<file path="src/rtl/lmc_core.sv">
// lmc_core: Little Man Computer core with saturating decimal accumulator and INP/OUT handshakes.
module lmc_core #(
    parameter int MEM_DEPTH = 100
) (
    input  logic               clk,
    input  logic               reset,
    output logic [6:0]         mem_addr,
    output logic signed [10:0] mem_wdata,
    output logic               mem_we,
    input  logic signed [10:0] mem_rdata,
    input  logic signed [10:0] in_data,
    input  logic               in_valid,
    output logic               in_ready,
    output logic signed [10:0] out_data,
    output logic               out_valid,
    input  logic               out_ready,
    output logic               halted,
    output logic               error,
    output logic [6:0]         pc,
    output logic signed [10:0] acc
);
    typedef enum logic [2:0] {FETCH, EXEC, IN_WAIT, OUT_WAIT, HALT} state_t;
    state_t state, state_nx;
    logic signed [10:0] ir;
    logic [9:0] ir_u;
    logic [3:0] opcode;
    logic [6:0] operand;
    logic in_range, legal, exec, is_mem, take_branch;
    logic signed [11:0] sum;
    logic signed [10:0] sat_sum;
    assign in_range = !ir[10] && ir <= 11'sd999;
    assign ir_u     = in_range ? ir[9:0] : '0;
    assign opcode   = 4'(ir_u / 10'd100);
    assign operand  = 7'(ir_u % 10'd100);
    assign legal    = in_range && (ir_u == 10'd0 || ir_u == 10'd901 || ir_u == 10'd902 ||
                      opcode inside {4'd1, 4'd2, 4'd3, 4'd5, 4'd6, 4'd7, 4'd8});
    assign exec     = state == EXEC;
    assign is_mem   = exec && legal && opcode inside {4'd1, 4'd2, 4'd3, 4'd5};
    assign take_branch = opcode == 4'd6 || (opcode == 4'd7 && acc == 11'sd0) || (opcode == 4'd8 && !acc[10]);
    // 12-bit headroom covers every 11-bit sum/difference before clamping
    assign sum      = opcode == 4'd2 ? {acc[10], acc} - {mem_rdata[10], mem_rdata}
                                     : {acc[10], acc} + {mem_rdata[10], mem_rdata};
    assign sat_sum  = sum > 12'sd999 ? 11'sd999 : sum < -12'sd999 ? -11'sd999 : sum[10:0];
    assign mem_addr  = is_mem ? operand : pc;
    assign mem_wdata = acc;
    assign mem_we    = exec && legal && opcode == 4'd3;
    assign in_ready  = state == IN_WAIT;
    assign out_valid = state == OUT_WAIT;
    assign halted    = state == HALT;
    always_comb begin
        state_nx = state;
        case (state)
            FETCH:    state_nx = EXEC;
            EXEC:     state_nx = (!legal || ir_u == 10'd0) ? HALT :
                                 ir_u == 10'd901 ? IN_WAIT :
                                 ir_u == 10'd902 ? OUT_WAIT : FETCH;
            IN_WAIT:  state_nx = in_valid ? FETCH : IN_WAIT;
            OUT_WAIT: state_nx = out_ready ? FETCH : OUT_WAIT;
            default:  state_nx = HALT;
        endcase
    end
    always_ff @(posedge clk or negedge reset) begin
        if (!reset) begin
            state    <= FETCH;
            pc       <= '0;
            acc      <= '0;
            ir       <= '0;
            out_data <= '0;
            error    <= 1'b0;
        end else begin
            state <= state_nx;
            if (state == FETCH) begin
                ir <= mem_rdata;
                pc <= pc == 7'(MEM_DEPTH - 1) ? '0 : pc + 7'd1;
            end
            if (exec && legal) begin
                if (opcode == 4'd1 || opcode == 4'd2) acc <= sat_sum;
                if (opcode == 4'd5) acc <= mem_rdata;
                if (take_branch) pc <= operand;
                if (ir_u == 10'd902) out_data <= acc;
            end
            if (exec && !legal) error <= 1'b1;
            if (state == IN_WAIT && in_valid) acc <= in_data;
        end
    end
endmodule

</file>
<file path="config.mk">
export PLATFORM = ihp-sg13g2
export DESIGN_NAME = lmc_core
export DESIGN_NICKNAME = d
export VERILOG_FILES = /design/src/rtl/lmc_core.sv
export SDC_FILE = /design/constraint.sdc
export NUM_CORES = 1
export LEC_CHECK = 0
export BUFFER_PORTS_ARGS = -buffer_cell sg13g2_buf_1
export CAP_MARGIN = 0
export CORE_UTILIZATION = 45
export DETAILED_ROUTE_END_ITERATION = 10
export GPL_TIMING_DRIVEN = 0
export HOLD_SLACK_MARGIN = 0.08
export PLACE_DENSITY = 0.68
export SETUP_SLACK_MARGIN = 0.4
export SLEW_MARGIN = 5
export SYNTH_ARGS = -nofsm -noshare
export SYNTH_HDL_FRONTEND = slang
export SYNTH_SLANG_ARGS = --single-unit
</file>
<file path="constraint.sdc">
create_clock -name clk -period 4.8 [get_ports clk]
set_input_delay 0.24 -clock clk [delete_from_list [all_inputs] [get_ports clk]]
set_output_delay 0.24 -clock clk [all_outputs]
set_load 0.03 [all_outputs]
</file>
; ---- Word level (Yosys, flattened, before mapping)
; Index checks and enable logic that the tools add are counted.
[totals]
regBits = 44
input_bits = 26
output_inout_bits = 52
word_cells = 75
[op_classes]
n_addsub = 3
div = 2
n_lt_le_gt_ge = 3
eq_ne = 14
n_mux = 19
n_reduce_logical = 28
[op_table]
columns = operator, count
row1 = 11-bit 2-to-1 mux, 6
row2 = 7-bit 2-to-1 mux, 5
row3 = "10-bit equality test, second input constant", 2
row4 = 11-bit by 11-bit adder with 12-bit output, 1
row5 = "4-bit by 3-bit equality test with 1-bit output, second input constant", 3
row6 = "12-bit by 11-bit greater-than comparator with 1-bit output, second input constant", 1
row7 = "12-bit by 11-bit less-than comparator with 1-bit output, second input constant", 1
row8 = 12-bit 2-to-1 mux, 1
row9 = 3-bit one-hot mux with 4 select lines, 1
row10 = 11-bit by 11-bit subtractor with 12-bit output, 1
row11 = "11-bit less-or-equal comparator, second input constant", 1
row12 = 11-bit zero test, 1
row13 = "10-bit by 7-bit divider with 10-bit output, second input constant", 1
row14 = 10-bit zero test, 1
row15 = "10-bit by 7-bit modulo with 10-bit output, second input constant", 1
row16 = 10-bit 2-to-1 mux, 1
row17 = 1-bit logical AND, 9
row18 = "4-bit by 2-bit equality test with 1-bit output, second input constant", 2
row19 = 2-bit 2-to-1 mux, 4
row20 = "7-bit by 1-bit adder with 7-bit output, second input constant", 1
row21 = "7-bit equality test, second input constant", 1
row22 = 1-bit logical OR, 7
row23 = 7-bit nonzero test, 1
row24 = "3-bit by 2-bit equality test with 1-bit output, second input constant", 2
row25 = other kinds (11), 14

; ---- Logic depth before layout (Yosys ltp)
; Gate-level depths: netlist of run 1.
[logic_depth]
ltp_word = 13
depth_mapped = 25
depth_no_buf = 18

; ---- Least setup slack after synthesis of run 1
; No wires, ideal clock.
[synth_path]
path_kind = reg2out
from = register ir[5]
to = output mem_addr[0]
arrival_time_ns = 3.006
required_time_ns = 4.560
path_slack_ns = 1.554
stages_incl_launch_ff = 21
n_path_buf = 5
path_cell_list = dfrbpq_1 buf_2 nand2_1 o21ai_1 a21o_1 o21ai_1 a221oi_1 a22oi_1 a22oi_1 buf_2 buf_2 nor2_1 buf_1 xnor2_1 nand4_1 and2_1 nand2_1 nor4_1 nand2b_1 buf_1 mux2_1
[synth_via]
elab_chain_cells = 11
word_cells_on_any_way = 24
cone_classes = 2 x div / 1 x order compare / 9 x eq/ne / 2 x mux / 10 x reduce/logical
[synth_lines]
columns = element, line_no
row1 = start: declaration, 24  ; logic signed [10:0] ir;
row2 = start signal: assignment, 73  ; ir <= mem_rdata;
row3 = 11-bit less-or-equal comparator, 31  ; assign in_range = !ir[10] && ir <= 11'sd999;
row4 = 1-bit logical AND, 31
row5 = 10-bit 2-to-1 mux, 32  ; assign ir_u = in_range ? ir[9:0] : '0;
row6 = 10-bit by 7-bit divider with 10-bit output (tied with other cells), 33  ; assign opcode = 4'(ir_u / 10'd100);
row7 = 4-bit by 1-bit equality test with 1-bit output (tied with other cells), "36, 38"
row8 = 7-bit nonzero test / 1-bit logical OR (equally long branches), "36, 35"
row9 = 1-bit logical OR, 36  ; opcode inside {4'd1, 4'd2, 4'd3, 4'd5, 4'd6, 4'd7, 4'd8});
row10 = 1-bit logical AND, 35  ; assign legal = in_range && (ir_u == 10'd0 || ir_u == 10'd901 || ir_u == 10'd902 ||
row11 = 1-bit logical AND (2 in a row), 38  ; assign is_mem = exec && legal && opcode inside {4'd1, 4'd2, 4'd3, 4'd5};
row12 = 7-bit 2-to-1 mux (*), 44  ; assign mem_addr = is_mem ? operand : pc;
row13 = end: declaration, 7  ; output logic [6:0] mem_addr,
; Mark *: on every way between the ends. The rest lies on a longest branch, timed or not.

; ---- Worst setup path after layout of run 1
[layout_path]
from = register ir[6]
to = register acc[1]
[layout_via]
elab_chain_cells = 13
word_cells_on_any_way = 33
cone_classes = 1 x div / 3 x order compare / 9 x eq/ne / 8 x mux / 12 x reduce/logical
[layout_lines]
columns = element, line_no
row1 = 11-bit less-or-equal comparator, 31
row2 = 1-bit logical AND, 31
row3 = 10-bit 2-to-1 mux, 32
row4 = 10-bit by 7-bit divider with 10-bit output, 33
row5 = 4-bit by 2-bit equality test with 1-bit output, "36, 41, 77"
row6 = 12-bit 2-to-1 mux, 41  ; assign sum = opcode == 4'd2 ? {acc[10], acc} - {mem_rdata[10], mem_rdata}
row7 = 12-bit by 11-bit less-than comparator with 1-bit output, 43  ; assign sat_sum = sum > 12'sd999 ? 11'sd999 : sum < -12'sd999 ? -11'sd999 : sum[10:0];
row8 = 11-bit 2-to-1 mux (2 in a row), 43
row9 = 11-bit 2-to-1 mux, 77  ; if (opcode == 4'd1 || opcode == 4'd2) acc <= sat_sum;
row10 = 11-bit 2-to-1 mux, 78  ; if (opcode == 4'd5) acc <= mem_rdata;
row11 = 11-bit 2-to-1 mux, 76  ; if (exec && legal) begin
row12 = 11-bit 2-to-1 mux, 83  ; if (state == IN_WAIT && in_valid) acc <= in_data;
row13 = end signal: assignment, 77
row14 = end signal: assignment, 78
row15 = end signal: assignment, 83
row16 = end: declaration, 20  ; output logic signed [10:0] acc
; Several ways; a longest one is shown, not always the timed one. The select of a mux whose other input is x is not followed.
; A chain may end at the register's enable or synchronous reset.

==> results of run 1 <==
==> layout by cell type, fill, tap and decap left out, drive strengths merged, types with 28 or more instances in the layout <==
cell type  count
dfrbpq        44
nand2         68
mux2          31
o21ai         86
a21oi         43
nor2          64
inv           36
buf          211
xnor2         32
nand3         28
==> registers in the layout, indices dropped and copies added, names as in the netlist <==
name      cells
ir           11
state         3
out_data     11
pc            7
error         1
acc          11
==> worst min-delay path, cell delays in order <==
cell and delay [ps]:
sg13g2_buf_1 70, sg13g2_nand2_1 40, sg13g2_o21ai_1 40
==> timing repair <==
action / 4_1_cts / 5_1_grt
gates resized for setup: 0 / 12
pin swaps: 1 / 16
setup endpoints to repair: 4 / 18
hold buffers: 0 / 0
setup buffers: 2 / 20
==> kinds of logic (layout without fill, tap and decap cells) <==
| family | after synthesis | in the layout | synth area share (%) |
|---|---|---|---|
| DFF | 44 | 44 | 24.48 |
| and+or+nand+nor | 301 | 301 | 30.75 |
| xor gates and xnor gates | 45 | 45 | 7.419 |
| buffers and inverters | 104 | 247 | 9.459 |
| AOI/OAI and AO/OA | 186 | 186 | 21.50 |
| muxes | 31 | 31 | 6.389 |
==> area by class of cell <==
| class | instances | area [µm²] |
|---|---|---|
| Inverter | 32 | 176.0 |
| Multi-Input combinational cell | 563 | 5846 |
| Clock buffer | 9 | 212.3 |
| Clock inverter | 4 | 21.77 |
| Timing Repair Buffer | 130 | 965.3 |
| Buffer | 72 | 658.6 |
| Sequential cell | 44 | 2156 |
| Fill cell | 1122 | 8907 |
==> through the flow <==
stage	std cells	util, %	setup slack (ps)	area [µm²]	hold slack, ps
global route	854	52.98	356.6	10040	276.1
floorplan	711	-	1555	8805	322.5
detailed placement	819	50.62	336.8	9589	275.3
global placement	781	49.17	878.6	9313	273.0
CTS	834	51.94	452.1	9839	249.4
finish	854	52.98	649.2	10040	255.0
==> path summary, 6_finish.rpt <==
kind	from	to	slack (ps)
setup / recovery	ir[6]	acc[1]	650
hold / removal	mem_rdata[6]	ir[6]	250
setup reg to reg	ir[6]	acc[1]	650
hold reg to reg	error	error	280
max in group asynchronous	reset	acc[1]	3530
min in group asynchronous	reset	ir[8]	580
==> routing by layer <==
metal   global-route usage, %  up-vias
Metal1                      -     2810
Metal2                  26.36     2734
Metal3                  15.20      320
Metal4                 0.5026        6
Metal5                      0        -
==> results.tsv, run 1 <==
metric	value	unit
number of buffers on the longest clock path	2	
number of global-route vias before repair	5502	
Final Setup Violations	0	
Post-Synthesis Cells	711	
outcome	finished, final reports clean	
share of layout cells above drive strength 1	6.792	%
number of H-tree levels	3	
cell with the largest stage delay on the worst path	sg13g2_a221oi_1	
post-route DRC violation count	0	
number of nets in the final layout	878	
root buffer cell	sg13g2_buf_8	
total length of routed Metal3 wires	9833	µm
synthesized cell area	0.008805	mm²
post-route Metal2 wirelength	11880	µm
Die Y	174.9	µm
cell seen most often among critical-path stages	sg13g2_a221oi_1	
site row count	36	
Max Used Layer	Metal5	
detailed-router iteration count before antenna repair	5	
CP Buf/Inv Count	10	
max-slew violations	0	
boundary pin count	78	
horizontal die dimension	174.9	µm
CORE AREA	0.01894	mm²
global routing usage summed across all routing layers	10.18	%
total negative slack	0	ps
vias per cell	6.874	
top post-synthesis cells by area	sg13g2_dfrbpq_1 24%, sg13g2_o21ai_1 8.9%, sg13g2_mux2_1 6.4%, sg13g2_nand2_1 5.4%, sg13g2_xnor2_1 5.3%	
minimum clock period	4151	ps
register bit total from synthesis	44	
timing-limited maximum frequency	0.2409	GHz
pins over their fanout limit	0	
number of warnings issued by yosys	1	
leading cell types by count after synthesis	86 x sg13g2_o21ai_1, 65 x sg13g2_nand2_1, 62 x sg13g2_nor2_1	
Detailed Route WL	23500	µm
Die Footprint	0.03058	mm²
endpoints failing hold	0	
total overflow reported by the global router	0	
pin slew with the least headroom to its limit	366.9	ps
number of nets still failing antenna checks after routing	0	
Num CTS Buffers	9	
share of Yosys cell area claimed by the top area cell type	24.48	%
headroom to the max-slew limit	85.37	%
Metal4 wire length	1753	µm
number of cells traversed by the worst register-to-register path	28	
clock latency at the later pin of the worst-skew pair	180	ps
routed via count	5870	
RSZ-0062 raised after global routing	no	
Iteration-0 DRC Markers	464	
part of the Yosys area used for sequential elements	24.48	%
starting density of the core	46.48	%
wire length of the first global-routing pass	36450	µm
number of nets in the synthesized netlist	737	
Syn Area/Cell	12.38	µm²
count of unique library cells instantiated by Yosys	36	
TritonCTS clock tree	done	
post-route clock skew	7.377	ps
Routed WL per cell	27.51	µm
antenna violations before repair	0	
Max-cap violations	0	
cell count along the critical path	28	
category of the critical setup timing path	reg -> reg	
WHS Path Cells	3	
critical path fanouts, max	8	
Clock Sink Count	44	
Worst EP arrival	4210	ps
kind of end point of the critical path	flip-flop	
Setup crit start kind	flip-flop	
clock transition time at the flip-flop clock pins of the worst setup and hold paths	30	ps
Routability Congestion	0.4993	
Port Buffers	70	
HPWL after DPL	18510	µm
pin count of the biggest net entering global routing	9	
most used flip-flop cell after synthesis	sg13g2_dfrbpq_1	
gate family responsible for the most delay along the worst path	compound AO/OA/AOI/OAI gates	
slowest cell delay on critical path	250	ps
type of the tightest min-delay check	in -> reg	
biggest area consumer among synthesized cells	sg13g2_dfrbpq_1	
most frequent cell after synthesis	sg13g2_o21ai_1	
required time at the endpoint of the critical path	4860	ps
inserted tap cell count	0	
final period utilization	86.48	%
Inserted Diodes	0	
area grow syn2layout	13.97	%
Power of run 1 is not shown: default switching activity piles up to over one toggle a cycle in this logic, so the estimate is an artifact.
==> run 2: changes to the inputs <==
--- a/config.mk
+++ b/config.mk
@@ -7,6 +7,7 @@
 export LEC_CHECK = 0
 export BUFFER_PORTS_ARGS = -buffer_cell sg13g2_buf_1
 export CAP_MARGIN = 0
+export CORE_ASPECT_RATIO = 0.75
 export CORE_UTILIZATION = 45
 export DETAILED_ROUTE_END_ITERATION = 10
 export GPL_TIMING_DRIVEN = 0
==> run 2 against run 1 <==
  * Critical path depth stayed put
  * Register-to-register slack better by 50 ps
  * Worst hold slack better by 11 ps
  * Utilization grew 0.11 points
  * Maximum frequency increased by 1.1%
  * Non-clock buffer count down 2
  * Die area up 0.33%
  * Clock-buffer cell count did not move
==> results.tsv, run 2 (synthesis results as in run 1) <==
metric	value	unit
clock latency at the later pin of the worst-skew pair	180	ps
final cell count without fillers	852	
headroom to the max-slew limit	86.46	%
number of cells traversed by the worst register-to-register path	26	
Die Y	156.1	µm
HPWL after DPL	18940	µm
global routing usage summed across all routing layers	10.24	%
post-route clock skew	9.263	ps
pins over their fanout limit	0	
multi-input gate area in the final layout	0.005833	mm²
inserted tap cell count	0	
Filler Cells Inserted	1125	
RSZ-0062 raised after global routing	no	
total length of routed Metal3 wires	12170	µm
placed insts	821	
number of buffers on the longest clock path	2	
max-slew violations	0	
Routed WL per cell	27.59	µm
Metal2 usage	22.47	%
CORE AREA	0.01884	mm²
Iteration-0 DRC Markers	485	
clock transition time at the flip-flop clock pins of the worst setup and hold paths	30	ps
Final Setup Violations	0	
root buffer cell	sg13g2_buf_8	
TritonCTS clock tree	done	
share of layout cells above drive strength 1	6.221	%
Worst Setup Slack, final	695.9	ps
required time at the endpoint of the critical path	4560	ps
cell count along the critical path	28	
total overflow reported by the global router	0	
startpoint of the most critical setup path	ir[7]	
number of nets still failing antenna checks after routing	0	
Setup crit start kind	flip-flop	
source of the worst register-to-register timing path	ir[3]	
cell with the largest stage delay on the worst path	sg13g2_mux2_1	
Die Footprint	0.03069	mm²
Clock Sink Count	44	
number of global-route vias before repair	5541	
Inserted Diodes	0	
Metal4 wire length	999	µm
number of H-tree levels	3	
starting density of the core	46.73	%
gate family responsible for the most delay along the worst path	buffers and inverters	
most frequent standard cell in the layout excluding fill and tap cells	sg13g2_buf_1	
total negative slack	0	ps
wire length of the first global-routing pass	36480	µm
pin count of the biggest net entering global routing	9	
final period utilization	85.50	%
number of nets in the final layout	876	
Metal3 usage in global routing	18.70	%
endpoints failing hold	0	
Worst EP arrival	3860	ps
type of the tightest min-delay check	in -> reg	
most used routing layer	Metal2	
kind of end point of the critical path	primary output	
detailed-router iteration count before antenna repair	5	
post-route DRC violation count	0	
category of the critical setup timing path	reg -> out	
largest registers ranked by flip-flop count	acc (11), ir (11), out_data (11)	
Num CTS Buffers	9	
timing-limited maximum frequency	0.2437	GHz
worst-case setup slack after placement	420.1	ps
r2r endpoint	acc[4]	
outcome	finished, final reports clean	
horizontal die dimension	196.5	µm
CP Buf/Inv Count	13	
critical path fanouts, max	8	
Metal4 Use GR	0.1338	%
FF/Latch Area	0.002156	mm²
post-route Metal2 wirelength	10250	µm
boundary pin count	78	
Max-cap violations	0	
area grow syn2layout	13.60	%
most used cells in the layout excluding fill and tap cells	172 x sg13g2_buf_1, 86 x sg13g2_o21ai_1, 65 x sg13g2_nand2_1	
antenna violations before repair	0	
R2R setup slack	700	ps
site row count	31	
Routability Congestion	0.5238	
final hold slack	266.2	ps
routed via count	5699	
slowest cell delay on critical path	210	ps
vias per cell	6.689	
Port Buffers	70	
Detailed Route WL	23510	µm
pin slew with the least headroom to its limit	339.6	ps
termination of the worst setup path	mem_addr[1]	
minimum clock period	4104	ps
run 2: how the worst min path moves through the flow:
stage / to / slack, ps / depth (start not counted) / start
2_1_floorplan: ir[0] / 320 / 2 / ir[0]
3_3_place_gp: error / 270 / 1 / error
3_5_place_dp: error / 290 / 1 / error
4_1_cts: ir[3] / 250 / 3 / mem_rdata[3]
5_1_grt: ir[3] / 250 / 3 / mem_rdata[3]
6_report: ir[3] / 270 / 3 / mem_rdata[3]
run 2: layout make-up:
class                           count  area share [%]
Multi-Input combinational cell    563           58.32
Buffer                             72           6.584
Sequential cell                    44           21.55
Inverter                           32           1.741
Timing Repair Buffer              128           9.469
Clock inverter                      4          0.2177
Clock buffer                        9           2.122
run 2: what timing repair did:
item	in CTS	in global routing
gates cloned	0	0
resized for setup	0	8
hold buffers	0	0
pin swaps	2	13
setup buffers	2	16
setup endpoints to repair	1	18
run 2: worst min-delay path, stage by stage:
cell	delay, ps
sg13g2_buf_1	80
sg13g2_nand2_1	40
sg13g2_o21ai_1	50
run 2: routing by layer:
metal / share of wire, % / vias to the layer above
Metal1: - / 2797
Metal2: 44 / 2650
Metal3: 52 / 243
Metal4: 4.2 / 9
Metal5: 0.39 / -
run 2: through the flow:
| step | area [µm²] | util [%] |
|---|---|---|
| final | 10000 | 53.09 |
| after global routing | 10000 | 53.09 |
| after CTS | 9854 | 52.30 |
| after detailed placement | 9604 | 50.97 |
| after global placement | 9313 | 49.43 |
| after floorplan | 8805 | - |
Power of run 2 is left out for the same reason.
==> run 3: changes to the inputs <==
--- a/config.mk
+++ b/config.mk
@@ -12,7 +12,6 @@
 export DETAILED_ROUTE_END_ITERATION = 10
 export GPL_TIMING_DRIVEN = 0
 export HOLD_SLACK_MARGIN = 0.08
-export PLACE_DENSITY = 0.68
 export SETUP_SLACK_MARGIN = 0.4
 export SLEW_MARGIN = 5
 export SYNTH_ARGS = -nofsm -noshare
==> run 3 against run 2 <==
  * Design area up 0.31%
  * Sequential share of layout area down 0.066 points
  * Maximum frequency down 2.1%
  * Worst hold slack worse by 3.1 ps
  * Wire length down 1.3%
  * Global-route usage down 0.19 points
  * Utilization up 0.16 points
  * Critical path type is now reg -> reg
==> results.tsv, run 3 (synthesis results as in run 1) <==
metric	value	unit
Iteration-0 DRC Markers	450	
wire length of the first global-routing pass	35920	µm
max-slew violations	0	
pins over their fanout limit	0	
share of layout cells above drive strength 1	6.199	%
category of the critical setup timing path	reg -> reg	
Metal2 usage	21.89	%
horizontal die dimension	196.5	µm
Setup crit start kind	flip-flop	
Die Y	156.1	µm
number of cells traversed by the worst register-to-register path	27	
area of placed instances	0.009604	mm²
cell area after layout	0.01003	mm²
Num CTS Buffers	9	
inserted tap cell count	0	
R2R setup slack	610	ps
most used routing layer	Metal2	
number of global-route vias before repair	5578	
detailed-router iteration count before antenna repair	5	
timing-limited maximum frequency	0.2385	GHz
clock transition time at the flip-flop clock pins of the worst setup and hold paths	30	ps
CORE AREA	0.01884	mm²
antenna violations before repair	0	
routed via count	5610	
number of nets still failing antenna checks after routing	0	
number of nets in the final layout	879	
largest registers ranked by flip-flop count	acc (11), ir (11), out_data (11)	
HPWL after DPL	18760	µm
global routing usage summed across all routing layers	10.05	%
termination of the worst setup path	acc[4]	
Detailed Route WL	23190	µm
critical path fanouts, max	8	
post-route clock skew	6.638	ps
kind of end point of the critical path	flip-flop	
outcome	finished, final reports clean	
endpoints failing hold	0	
Clock Sink Count	44	
Worst EP arrival	4220	ps
post-route DRC violation count	0	
headroom to the max-slew limit	85.03	%
number of H-tree levels	3	
most frequent standard cell in the layout excluding fill and tap cells	sg13g2_buf_1	
number of buffers on the longest clock path	2	
startpoint of the most critical setup path	ir[7]	
starting density of the core	46.73	%
Filler Cells Inserted	1150	
vias per cell	6.561	
area grow syn2layout	13.95	%
site row count	31	
total overflow reported by the global router	0	
Metal3 usage in global routing	18.59	%
clock latency at the later pin of the worst-skew pair	180	ps
root buffer cell	sg13g2_buf_8	
most used cells in the layout excluding fill and tap cells	178 x sg13g2_buf_1, 86 x sg13g2_o21ai_1, 65 x sg13g2_nand2_1	
pin slew with the least headroom to its limit	375.4	ps
Routability Congestion	0.5303	
total negative slack	0	ps
utilization after layout	53.25	%
Metal4 Use GR	0	%
Final Setup Violations	0	
Inserted Diodes	0	
pin count of the biggest net entering global routing	9	
RSZ-0062 raised after global routing	no	
Routed WL per cell	27.13	µm
final period utilization	87.37	%
r2r endpoint	acc[4]	
Die Footprint	0.03069	mm²
TritonCTS clock tree	done	
Port Buffers	70	
final hold slack	263.1	ps
minimum clock period	4194	ps
required time at the endpoint of the critical path	4830	ps
boundary pin count	78	
type of the tightest min-delay check	in -> reg	
Max-cap violations	0	
source of the worst register-to-register timing path	ir[7]	
==> run 3: cell count changes in the layout (fill, tap and decap cells not counted), sizes merged <==
| cell | before | now |
|---|---|---|
| buf | 209 | 212 |
==> run 3: how the worst min path moves through the flow <==
| stage | from | end | cells past startpoint |
|---|---|---|---|
| after floorplan | ir[0] | ir[0] | 2 |
| after global placement | error | error | 1 |
| after detailed placement | error | error | 1 |
| after CTS | mem_rdata[6] | ir[6] | 3 |
| after global routing | mem_rdata[6] | ir[6] | 3 |
| final | mem_rdata[6] | ir[6] | 3 |
==> run 3: critical path, stage by stage, from the launching register on <==
cell and delay (ps):
sg13g2_dfrbpq_1 190, sg13g2_buf_8 80, sg13g2_buf_1 160, sg13g2_nor2b_2 220, sg13g2_nand3b_1 190, sg13g2_nand3_1 110, sg13g2_nand3_1 160, sg13g2_a221oi_1 180
sg13g2_buf_2 130, sg13g2_and2_1 100, sg13g2_buf_4 100, sg13g2_o21ai_1 110, sg13g2_buf_4 110, sg13g2_buf_1 160, sg13g2_o21ai_1 200, sg13g2_nand3_1 120
sg13g2_o21ai_1 140, sg13g2_a221oi_1 130, sg13g2_buf_2 120, sg13g2_buf_2 120, sg13g2_a221oi_1 200, sg13g2_nand3_1 120, sg13g2_a221oi_1 250, sg13g2_nand4_1 230
sg13g2_a221oi_1 170, sg13g2_buf_2 130, sg13g2_or2_1 70, sg13g2_a21oi_1 60
==> run 3: timing repair <==
item | CTS | global route
setup buffers | 0 | 21
endpoints found under the setup margin | 0 | 18
gates resized for setup | 0 | 10
hold buffers | 0 | 0
==> run 3: final cells by class <==
cell class,count,area (µm²),area share [%]
Buffer,72,658.6,6.564
Clock buffer,9,212.3,2.116
Clock inverter,4,21.77,0.2170
Inverter,32,174.2,1.736
Multi-Input combinational cell,563,5848,58.28
Sequential cell,44,2156,21.48
Timing Repair Buffer,131,963.4,9.602
==> run 3: metrics by stage <==
step	worst slack, ps	instances
CTS	413.2	834
floorplan	1555	711
global route	368.8	855
detailed placement	452.9	821
global placement	911.2	781
finish	606.3	855
==> run 3: routing by layer <==
layer	vias up	routed length [µm]	share of wire, %
Metal5	-	69	0.30
Metal4	10	718	3.1
Metal3	172	12080	52
Metal2	2626	10330	45
Metal1	2802	-	-
Power of run 3 is left out for the same reason.
